<file path="src/rtl/s2mm_sts_tracker.sv">
// Purpose : gate S2MM DataMover commands on an outstanding limit and match statuses to completion/error flags.
// Latency : command path is combinational (0 cycles); status effects are visible 1 cycle after the sts handshake.
// Backpres: cmd tready/tvalid drop while in ERR or at MAX_OUTSTANDING; status is always accepted outside reset.
//
// Ports:
//   clk, rst_n (synchronous, active-low)
//   s_axis_cmd_*  : command in from s2mm_cmd_gen     m_axis_cmd_* : command out to DataMover
//   s_axis_sts_*  : DataMover status (tag[3:0], INTERR[4], DECERR[5], SLVERR[6], OKAY[7])
//   clear         : zeroes err_code, model_done, tile_cnt and leaves ERR
//   tile_done, model_done, err, err_code{PROTO,SLVERR,DECERR,INTERR}, outstanding, tile_cnt
// Optional feature: define S2MM_STS_TAG_CHECK_EN to match every status tag against the issued command tag.
module s2mm_sts_tracker #(
  parameter int CORE_CMD_WIDTH  = 80,
  parameter int MAX_OUTSTANDING = 16,
  parameter int OUTSTD_W        = 7
) (
  input  logic                      clk,
  input  logic                      rst_n,
  input  logic [CORE_CMD_WIDTH-1:0] s_axis_cmd_tdata,
  input  logic                      s_axis_cmd_tvalid,
  output logic                      s_axis_cmd_tready,
  output logic [CORE_CMD_WIDTH-1:0] m_axis_cmd_tdata,
  output logic                      m_axis_cmd_tvalid,
  input  logic                      m_axis_cmd_tready,
  input  logic [7:0]                s_axis_sts_tdata,
  input  logic                      s_axis_sts_tvalid,
  output logic                      s_axis_sts_tready,
  input  logic                      clear,
  output logic                      tile_done,
  output logic                      model_done,
  output logic                      err,
  output logic [3:0]                err_code,
  output logic [OUTSTD_W-1:0]       outstanding,
  output logic [15:0]               tile_cnt
);

  typedef enum logic {RUN = 1'b0, ERR = 1'b1} state_t;

  state_t     state, state_nxt;
  logic       gate_open;
  logic       cmd_hs, sts_hs;
  logic [3:0] sts_tag;
  logic [2:0] sts_flags;
  logic       sts_bad;
  logic [3:0] new_err;
  logic       tile_evt, model_evt;
  logic       tag_proto;

  assign sts_tag   = s_axis_sts_tdata[3:0];
  assign sts_flags = s_axis_sts_tdata[6:4];
  assign sts_bad   = ~s_axis_sts_tdata[7] | (|sts_flags);

  assign m_axis_cmd_tdata  = s_axis_cmd_tdata;
  assign m_axis_cmd_tvalid = s_axis_cmd_tvalid & gate_open;
  assign s_axis_cmd_tready = m_axis_cmd_tready & gate_open;
  assign cmd_hs            = m_axis_cmd_tvalid & m_axis_cmd_tready;

  // Status is drained even in ERR; only reset stops it.
  assign s_axis_sts_tready = rst_n;
  assign sts_hs            = s_axis_sts_tvalid & s_axis_sts_tready;

  assign err = |err_code;

`ifdef S2MM_STS_TAG_CHECK_EN
  localparam int PTR_W = $clog2(MAX_OUTSTANDING);

  logic [3:0]     tag_mem [MAX_OUTSTANDING];
  logic [PTR_W-1:0] wr_ptr, rd_ptr;
  logic [PTR_W:0]   fifo_cnt;
  logic             fifo_empty, fifo_full, fifo_push, fifo_pop;

  assign fifo_empty = (fifo_cnt == '0);
  assign fifo_full  = (fifo_cnt == (PTR_W+1)'(MAX_OUTSTANDING));
  assign fifo_push  = cmd_hs & ~fifo_full;
  // A status with nothing to match is flagged, not popped.
  assign fifo_pop   = sts_hs & ~fifo_empty;
  assign tag_proto  = sts_hs & (fifo_empty | (tag_mem[rd_ptr] != sts_tag));

  always_ff @(posedge clk) begin
    if (!rst_n) begin
      wr_ptr   <= '0;
      rd_ptr   <= '0;
      fifo_cnt <= '0;
    end else begin
      if (fifo_push) wr_ptr <= wr_ptr + 1'b1;
      if (fifo_pop)  rd_ptr <= rd_ptr + 1'b1;
      if (fifo_push && !fifo_pop)      fifo_cnt <= fifo_cnt + 1'b1;
      else if (fifo_pop && !fifo_push) fifo_cnt <= fifo_cnt - 1'b1;
    end
  end

  always_ff @(posedge clk) begin
    if (fifo_push) tag_mem[wr_ptr] <= s_axis_cmd_tdata[75:72];
  end
`else
  assign tag_proto = 1'b0;
`endif

  // Status decode: error bits, completion events and protocol checks.
  always_comb begin
    new_err   = 4'b0000;
    tile_evt  = 1'b0;
    model_evt = 1'b0;
    if (sts_hs) begin
      // OKAY=0 with no specific cause is reported as INTERR.
      if (sts_bad) new_err[2:0] = (sts_flags == 3'b000) ? 3'b001 : sts_flags;
      case (sts_tag)
        4'b1100: tile_evt = ~sts_bad;
        4'b1111: begin
          tile_evt  = ~sts_bad;
          model_evt = ~sts_bad;
        end
        4'b0000: ;
        default: new_err[3] = 1'b1;
      endcase
      if (outstanding == '0) new_err[3] = 1'b1;
      if (tag_proto)         new_err[3] = 1'b1;
    end
  end

  always_ff @(posedge clk) begin
    if (!rst_n) state <= RUN;
    else        state <= state_nxt;
  end

  // A new error outranks clear in the same cycle.
  always_comb begin
    state_nxt = state;
    gate_open = 1'b0;
    if (new_err != 4'b0000) state_nxt = ERR;
    else if (clear)         state_nxt = RUN;
    if (state == RUN && outstanding < OUTSTD_W'(MAX_OUTSTANDING)) gate_open = 1'b1;
  end

  always_ff @(posedge clk) begin
    if (!rst_n) begin
      outstanding <= '0;
      tile_done   <= 1'b0;
      model_done  <= 1'b0;
      err_code    <= 4'b0000;
      tile_cnt    <= 16'd0;
    end else begin
      if (cmd_hs && !sts_hs)                        outstanding <= outstanding + 1'b1;
      else if (sts_hs && !cmd_hs && outstanding != '0) outstanding <= outstanding - 1'b1;

      tile_done  <= tile_evt;
      err_code   <= (clear ? 4'b0000 : err_code) | new_err;
      model_done <= (clear ? 1'b0 : model_done) | model_evt;
      tile_cnt   <= (clear ? 16'd0 : tile_cnt) + {15'd0, tile_evt};
    end
  end

endmodule

</file>
<file path="config.mk">
export PLATFORM = ihp-sg13g2
export DESIGN_NAME = s2mm_sts_tracker
export DESIGN_NICKNAME = d
export VERILOG_FILES = /design/src/rtl/s2mm_sts_tracker.sv
export SDC_FILE = /design/constraint.sdc
export NUM_CORES = 1
export LEC_CHECK = 0
export BUFFER_PORTS_ARGS = -buffer_cell sg13g2_buf_2
export CAP_MARGIN = 10
export CORE_MARGIN = 22
export CORE_UTILIZATION = 44
export CTS_BUF_LIST = sg13g2_buf_4 sg13g2_buf_8
export DETAILED_ROUTE_END_ITERATION = 6
export PLACE_DENSITY = 0.9
export SLEW_MARGIN = 20
export SYNTH_ARGS = -nofsm -noshare
export SYNTH_HDL_FRONTEND = slang
export SYNTH_SLANG_ARGS = --single-unit
</file>
<file path="constraint.sdc">
create_clock -name clk -period 1.86 [get_ports clk]
set_input_delay 0.093 -clock clk [delete_from_list [all_inputs] [get_ports clk]]
set_output_delay 0.093 -clock clk [all_outputs]
set_load 0.005 [all_outputs]
</file>
==> impl_metrics.toml, run 1 <==
[pwr]
p_per_area_mw_per_mm2 = 372
p_leak_uw = 0.267
vdd_drop_max_v = 0.00188

[timing]
slew_headroom = 0.894
rsz0062_at_grt = "no"
slew_violations = 0
finalCritPeriodShare = 0.714
fmax_mhz = 753
setup_tns_ns = 0
setup_viol = 0
worst_pin_slew_ns = 0.267
hold_viol_final = 0
whs_ns = 0.0702
drv_fanout = 0
fin_crit_ns = 1.33
skew_ns = 0.00546

[clock_network]
ctsHoldBuffers = 0
worstSkewPairLatency_ns = 0.22
clockRootBuffer = "buf_4"
clk_pin_slew_ns = 0.04
htree_levels = 3
cts_num_sinks = 30
postCtsSetupBuffers = 0
cts_tree = "built"
max-clock-path-buffers = 2
cts_buffers = 9
cts_resized = 0

[floorplanning]
dieHeight_um = 134
die_w_um = 134
die-area_mm2 = 0.0180
start_util = 0.457
io_pins = 207
taps = 0
placementRows = 23
core_mm2 = 0.00780

[route]
ant_nets = 0
drt_first_pass_iters = 4
first_iter_violations = 95
post_drt_via_cell_ratio = 5.86
vias = 1552
routedWlPerCell_um = 25.6
totalWireLength_mm = 6.79
drc = 0

[final_layout]
drive_gt1_frac = 0.215
syn_to_final_growth_pct = 3.30
nets = 359
fillerInstances = 492
final_cell_mix = "buf_2 (46), dfrbpq_1 (30), tiehi (30)"
fin_util = 0.472
diodes = 0
final_common_cell = "buf_2"

[global_routing]
grt_antenna_before_repair = 0
grt_start_max_net_pins = 9
grt_pass1_wl_mm = 10.0
grt_usage = 0.0512
grt_remaining_overflow = 0
grt_pass1_vias = 1556

[logic_synthesis]
ys_seq_elements = 30
seq_area_frac_synth = 0.412
syn-cell-area_mm2 = 0.00357
synth_ff_type = "dfrbpq_1"
ys_warn_count = 1
ys_types = 29
avgSynthCellArea_um2 = 13.7
synthCells = 260

[critical_path]
worstReg2RegEnd = "tile_cnt[12]$_SDFF_PN0_"
endpoint_kind = "flip-flop"
crit_path_max_fanout = 6
crit_end = "tile_cnt[12]$_SDFF_PN0_"
rrSetupSlack_ns = 0.53
critPathRequiredTime_ns = 1.95
r2r_start = "tile_cnt[0]$_SDFF_PN0_"
cp.arrival_ns = 1.42
worstRegToRegCells = 6
critPathKind = "flip-flop to flip-flop"
setup.worst_path.start = "tile_cnt[0]$_SDFF_PN0_"
start_kind = "flip-flop"

[place]
numPortBuffers = 46
hpwlAfterDp_mm = 5.56
gp_congestion = 0.535

[run_status]
status = "complete, no violations"

[job]
cap_viol_max_count = 0

[min_path]
hold_class = "primary input to flip-flop"
[area by class of cell]
class / instances / area, um2 / area share
Sequential cell: 30 / 1470 / 0.399
Inverter: 13 / 70.8 / 0.0192
Timing Repair Buffer: 53 / 468 / 0.127
Clock inverter: 2 / 10.9 / 0.00295
Clock buffer: 9 / 131 / 0.0354
Multi-Input combinational cell: 128 / 1320 / 0.358
Tie cell: 30 / 218 / 0.0591
[synthesized netlist by cell type (6+ instances only)]
cell type / count / area, um2
buf_1: 83 / 602
dfrbpq_1: 30 / 1470
nor2_1: 15 / 109
o21ai_1: 14 / 127
inv_1: 13 / 70.8
nand3_1: 12 / 109
a21oi_1: 11 / 99.8
nand2_1: 7 / 50.8
xnor2_1: 7 / 102
and2_1: 6 / 54.4
or3_1: 6 / 76.2
[sequential cells by signal, summed over array words and instances (netlist names)]
name         flops
tile_done        1
model_done       1
tile_cnt        16
state            1
err_code         4
outstanding      7
[worst min-delay path by stage]
stage | startpoint | end | slack, ns | depth (start not counted)
final | s_axis_sts_tdata[6] | err_code[2]$_SDFF_PN0_ | 0.07 | 3
after global routing | s_axis_sts_tdata[6] | err_code[2]$_SDFF_PN0_ | 0.07 | 3
after CTS | s_axis_sts_tdata[6] | err_code[2]$_SDFF_PN0_ | 0.06 | 3
after detailed placement | s_axis_cmd_tdata[24] | m_axis_cmd_tdata[24] | 0.19 | 0
after global placement | s_axis_cmd_tdata[24] | m_axis_cmd_tdata[24] | 0.19 | 0
after floorplan | s_axis_sts_tdata[0] | model_done$_SDFF_PN0_ | 0.19 | 2
[through the flow]
stage	std cells	cell area, um2	total power [uW]	setup slack (ns)
5_1_grt	265	3690	1420	0.434
4_1_cts	265	3690	1380	0.535
2_1_floorplan	289	3780	1040	0.702
3_5_place_dp	254	3550	1040	0.522
3_3_place_gp	254	3550	1040	0.560
6_report	265	3690	1370	0.532
[power by group]
part	switching (uW)	total, uW	internal (uW)
logic	63.1	121	57.4
registers	15.7	914	898
clock network	157	337	180
[critical path: stages, from the launching register on]
cell	delay (ns)
dfrbpq_1	0.22
and3_1	0.15
and2_1	0.13
nand4_1	0.27
buf_1	0.18
or3_1	0.16
a21oi_1	0.08
[metal layers]
layer,track usage,up-vias,part of all wire,wire length (um)
Metal1,-,790,-,-
Metal2,0.133,703,0.54,3660
Metal3,0.0772,59,0.44,2970
Metal4,0.00186,0,0.024,162
Metal5,0,-,0,0
[kinds of logic (layout without fill, tap and decap cells)]
group,after synthesis,count (layout),synth area share
AOI/OAI and AO/OA,34,34,0.0935
DFF,30,30,0.412
and+or+nand+nor,82,82,0.226
other,1,30,0.00203
muxes,1,1,0.00508
xor gates and xnor gates,11,11,0.0447
buffers and inverters,101,77,0.217
No activity file was read; power rests on OpenSTA's default activity.
==> run 2: changes to the inputs <==
Settings changed: CORE_UTILIZATION 44 to 37, PLACE_DENSITY 0.9 to 0.8.
Clock period 1.86 ns to 1.1 ns, I/O delays scaled along.
==> impl_metrics.toml, run 2 (synthesis gave the netlist of run 1 again) <==
[floorplanning]
core_mm2 = 0.00925
die-area_mm2 = 0.0202
io_pins = 207
placementRows = 25
dieHeight_um = 142
taps = 0
start_util = 0.386
die_w_um = 142

[clock_network]
cts_num_sinks = 30
clk_pin_slew_ns = 0.04
htree_levels = 3
clockRootBuffer = "buf_4"
cts_buffers = 9
worstSkewPairLatency_ns = 0.22
max-clock-path-buffers = 2
ctsHoldBuffers = 0
cts_tree = "built"

[pwr]
clkPwrFrac = 0.241
p_sw_frac = 0.172
p_per_area_mw_per_mm2 = 588
p_leak_uw = 0.343
pwr-share-seq = 0.662
p_switching_uw = 401
internal_power_uw = 1930
finalPower_uw = 2330
vdd_drop_max_v = 0.00486
pwr-share-comb = 0.097

[timing]
setup_ws_ns = 0.0423
whs_ns = 0.0341
setup_viol = 0
hold_viol_final = 0
finalCritPeriodShare = 0.962
slew_violations = 0
slew_headroom = 0.931
fin_crit_ns = 1.06
fmax_mhz = 945
worst_pin_slew_ns = 0.174
setup_tns_ns = 0
drv_fanout = 0
skew_ns = 0.00677
rsz0062_at_grt = "yes"

[route]
drt_first_pass_iters = 4
totalWireLength_mm = 7.29
first_iter_violations = 120
post_drt_via_cell_ratio = 5.56
ant_nets = 0
drc = 0
vias = 1652
routedWlPerCell_um = 24.6

[critical_path]
critPathRequiredTime_ns = 1.19
start_kind = "flip-flop"
path_buf_inv = 1
critPathKind = "flip-flop to flip-flop"
path_delay_family = "simple AND/OR/NAND/NOR gates"
cp.arrival_ns = 1.15
crit_path_top_delay_cell = "dfrbpq_1"
endpoint_kind = "flip-flop"
cpPeakStageDelay_ns = 0.19
crit_path_max_fanout = 7
worstPathCellList = "and3_1 > and2_2 > nand4_1 > buf_2 > or3_1 > a21oi_2"

[place]
gp_congestion = 0.523
numPortBuffers = 46
pre_cts_slack_ns = 0.00295
hpwlAfterDp_mm = 5.91

[global_routing]
grt_antenna_before_repair = 0
grt_pass1_wl_mm = 10.9
grt_pass1_vias = 1656
grt_usage = 0.0501
grt_remaining_overflow = 0
grt_start_max_net_pins = 9

[job]
cap_viol_max_count = 0

[min_path]
hold_class = "primary input to flip-flop"

[final_layout]
drive_gt1_frac = 0.229
top_register = "tile_cnt"
largest_reg_flops = 16
nets = 391
top_regs = "tile_cnt (16), outstanding (7), err_code (4)"
diodes = 0
fillerInstances = 591
final_common_cell = "buf_2"
final_cell_mix = "buf_2 (47), buf_1 (38), tiehi (30)"
syn_to_final_growth_pct = 11.2

[run_status]
status = "complete, no violations"
==> run 2: changes by cell type in the layout (fill, tap and decap cells not counted), moves of 2 or more <==
| cell | previous run | this run |
|---|---|---|
| buf_1 | 7 | 38 |
| and4_2 | 0 | 2 |
| nor4_1 | 4 | 2 |
| dfrbpq_1 | 30 | 28 |
| dfrbpq_2 | 0 | 2 |
| and4_1 | 5 | 3 |
| nor4_2 | 0 | 2 |
==> run 2: worst min-delay path: stages <==
cell and delay (ns):
buf_2 0.07, a22oi_1 0.06, inv_1 0.03
==> run 2: power groups by stage <==
stage	sequential, uW	clock (uW)	combinational (uW)
floorplan	1550	0	202
global placement	1560	0	213
detailed placement	1560	0	221
CTS	1540	575	222
global route	1550	624	255
finish	1540	561	227
==> run 2: routing by layer <==
metal	GRT usage	vias to the layer above	wire, um
Metal2	0.127	715	3910
Metal1	-	856	-
Metal3	0.0756	81	3050
Metal4	0.00539	0	335
Metal5	0	-	0
==> run 2: final cells by class <==
type                    instances  area (um2)  share of cell area
flip-flops and latches         30        1470               0.371
multi-input cells             128        1360               0.343
repair buffers                 85         702               0.177
tie cells                      30         218              0.0549
clock buffers                   9         131              0.0329
inverters                      13        70.8              0.0178
clock inverters                 2        10.9             0.00274
==> run 2: timing repair <==
| item | CTS | global route |
|---|---|---|
| setup buffers | 0 | 8 |
| hold endpoints to repair | 0 | 0 |
| setup endpoints to repair | 0 | 14 |
| gates resized for setup | 0 | 10 |
==> run 2: through the flow <==
stage / utilization / std cells / cell area, um2
finish: 0.429 / 297 / 3970
global route: 0.429 / 297 / 3970
CTS: 0.417 / 289 / 3860
detailed placement: 0.402 / 278 / 3720
global placement: 0.402 / 278 / 3720
floorplan: - / 289 / 3780
==> run 2: worst paths after layout <==
kind / from / to / slack [ns] / cells after the start
max reg2reg: tile_cnt[1]$_SDFF_PN0_ / tile_cnt[8]$_SDFF_PN0_ / 0.04 / 6
min reg2reg: err_code[3]$_SDFF_PN0_ / err_code[3]$_SDFF_PN0_ / 0.31 / 2
max: tile_cnt[1]$_SDFF_PN0_ / tile_cnt[8]$_SDFF_PN0_ / 0.04 / 6
min: s_axis_sts_tdata[5] / err_code[1]$_SDFF_PN0_ / 0.03 / 3
==> run 3: changes to the inputs <==
Settings changed: ABC_AREA from default to 1, CORE_UTILIZATION 37 to 36, HOLD_SLACK_MARGIN from default to 0.15, PLACE_DENSITY 0.8 to 0.79.
==> impl_metrics.toml, run 3 <==
[clock_network]
clockRootBuffer = "buf_4"
cts_buffers = 9
cts_num_sinks = 30
cts_tree = "built"
max-clock-path-buffers = 2
htree_levels = 3
worstSkewPairLatency_ns = 0.22
clk_pin_slew_ns = 0.04

[global_routing]
grt_pass1_wl_mm = 17.9
grt_pass1_vias = 2268
grt_antenna_before_repair = 0
grt_remaining_overflow = 0
grt_usage = 0.0838
grt_start_max_net_pins = 9

[final_layout]
top_regs = "tile_cnt (16), outstanding (7), err_code (4)"
largest_reg_flops = 16
multi_input_area_mm2 = 0.00130
seq_area_mm2 = 0.00148
fillerInstances = 482
drive_gt1_frac = 0.236
fin_util = 0.631
nets = 544
syn_to_final_growth_pct = 68.1
top_register = "tile_cnt"
diodes = 0
final_common_cell = "dlygate4sd3_1"
final_cell_mix = "dlygate4sd3_1 (89), buf_1 (70), buf_2 (52)"
instances_no_fill = 450

[min_path]
min_from = "s_axis_sts_tvalid"
whs_path_depth = 6
hold_class = "primary input to flip-flop"
hold_path_end = "err_code[1]$_SDFF_PN0_"

[critical_path]
crit_top_cell = "nor3_2"
worstRegToRegCells = 12
endpoint_kind = "flip-flop"
crit_path_max_fanout = 3
path_delay_family = "simple AND/OR/NAND/NOR gates"
cpPeakStageDelay_ns = 0.19
start_kind = "flip-flop"
critPathRequiredTime_ns = 1.21
r2r_start = "tile_cnt[0]$_SDFF_PN0_"
cp.arrival_ns = 1.62
critPathKind = "flip-flop to flip-flop"
crit_path_top_delay_cell = "dfrbpq_2"
path_buf_inv = 2
worstPathCellList = "nand2_2 > inv_2 > nand4_1 > nor3_2 > nand4_1 > nor3_2 > nand3_1 > nor3_2 > nand2_2 > buf_1 > nand2_1 > nor2_1"
worstReg2RegEnd = "tile_cnt[14]$_SDFF_PN0_"
rrSetupSlack_ns = -0.41

[timing]
finalCritPeriodShare = 1.37
slew_headroom = 0.929
whs_ns = 0.197
fmax_mhz = 663
slew_violations = 0
hold_viol_final = 0
drv_fanout = 0
setup_viol = 18
setup_ws_ns = -0.409
worst_pin_slew_ns = 0.178
rsz0062_at_grt = "yes"
skew_ns = 0.00414
fin_crit_ns = 1.51

[floorplanning]
io_pins = 207
taps = 0
placementRows = 25
dieHeight_um = 142
start_util = 0.375
die_w_um = 142
die-area_mm2 = 0.0202
core_mm2 = 0.00925

[run_status]
status = "finished with violations"
failed_checks = "setup timing"

[logic_synthesis]
seq_area_frac_synth = 0.423
synth.most_common_cell = "buf_1"
yosys-top-cells-area = "dfrbpq_1 (42%), buf_1 (17%), nand2_1 (5.6%)"
yosys-top-cells-count = "buf_1 (83), inv_1 (32), dfrbpq_1 (30)"
syn-cell-area_mm2 = 0.00347
ys_warn_count = 1
synthDominantCellAreaShare = 0.423
ys_seq_elements = 30
avgSynthCellArea_um2 = 12.4
synth_top_area_cell = "dfrbpq_1"
synthCells = 280
ys_types = 24
synth_ff_type = "dfrbpq_1"

[pwr]
vdd_drop_max_v = 0.00532
p_leak_uw = 0.264
p_per_area_mw_per_mm2 = 531
finalPower_uw = 3100

[route]
routedWlPerCell_um = 28.4
metal4_wirelength_um = 603
wl_metal3_mm = 4.92
drt_first_pass_iters = 4
totalWireLength_mm = 12.8
metal2Wirelength_mm = 7.26
post_drt_via_cell_ratio = 4.90
vias = 2203
drc = 0
first_iter_violations = 193
ant_nets = 0

[job]
cap_viol_max_count = 0

[place]
numPortBuffers = 46
hpwlAfterDp_mm = 6.08
numPlacedInstances = 336
gp_congestion = 0.489
[run 3: cell types whose count changed in the layout (fill, tap and decap cells not counted), sizes merged, moves of 5 or more]
cell | before | now
nor3 | 4 | 21
dlygate4sd3 | 0 | 89
and2 | 7 | 0
or3 | 6 | 0
nor2 | 15 | 22
a21oi | 12 | 17
nand3 | 12 | 6
buf | 94 | 134
and3 | 5 | 0
inv | 15 | 35
nand2 | 7 | 29
and4 | 5 | 0
[run 3: worst reg2reg max path, stage delays in order, from the launching register on]
cell and delay, ns:
dfrbpq_2 0.19, nand2_2 0.05, inv_2 0.03, nand4_1 0.16, nor3_2 0.15, nand4_1 0.19
nor3_2 0.14, nand3_1 0.13, nor3_2 0.15, nand2_2 0.08, buf_1 0.07, nand2_1 0.03
nor2_1 0.04
[run 3: layer usage]
| layer | up-vias | GRT usage | share of wire |
|---|---|---|---|
| Metal4 | 0 | 0.00352 | 0.047 |
| Metal5 | - | 0 | 0 |
| Metal3 | 72 | 0.110 | 0.38 |
| Metal2 | 977 | 0.239 | 0.57 |
| Metal1 | 1154 | - | - |
[run 3: where the power goes]
part / switching (uW) / internal (uW)
sequential: 25.6 / 1580
combinational: 436 / 498
clock: 263 / 304
[run 3: through the flow]
stage | setup slack [ns] | TNS (ns) | area, um2
after global routing | -0.535 | -5.62 | 5840
after CTS | -0.367 | -3.24 | 5760
after floorplan | -0.540 | -4.37 | 3710
after global placement | -0.461 | -5.14 | 3950
after detailed placement | -0.564 | -6.23 | 3950
final | -0.409 | -3.89 | 5840
[run 3: cell families (layout without fill, tap and decap cells)]
family / Yosys count / in the layout / synth area share
simple gates: 92 / 92 / 0.228
other cells: 1 / 30 / 0.00209
compound gates: 35 / 35 / 0.0924
flops: 30 / 30 / 0.423
xor+xnor: 5 / 5 / 0.0209
buf+inv: 117 / 258 / 0.233
[run 3: final cells by class]
type | count | area share
clock buffers | 9 | 0.0224
clock inverters | 2 | 0.00186
inverters | 33 | 0.0342
multi-input cells | 132 | 0.223
flip-flops and latches | 30 | 0.253
tie cells | 30 | 0.0373
repair buffers | 214 | 0.429
[run 3: worst max-delay path by stage]
stage / startpoint / endpoint / slack, ns / cells past startpoint
global placement: s_axis_sts_tdata[5] / tile_cnt[14]$_SDFF_PN0_ / -0.46 / 13
global route: tile_cnt[0]$_SDFF_PN0_ / tile_cnt[14]$_SDFF_PN0_ / -0.53 / 11
finish: tile_cnt[0]$_SDFF_PN0_ / tile_cnt[14]$_SDFF_PN0_ / -0.41 / 12
detailed placement: s_axis_sts_tdata[5] / tile_cnt[14]$_SDFF_PN0_ / -0.56 / 13
floorplan: rst_n / tile_cnt[15]$_SDFF_PN0_ / -0.54 / 14
CTS: tile_cnt[0]$_SDFF_PN0_ / tile_cnt[14]$_SDFF_PN0_ / -0.37 / 11
[run 3: repair_timing]
action,4_1_cts,5_1_grt
setup buffers,22,9
pin swaps,4,20
gates resized for setup,25,24
hold buffers,89,0
setup endpoints to repair,17,24
hold endpoints to repair,88,0
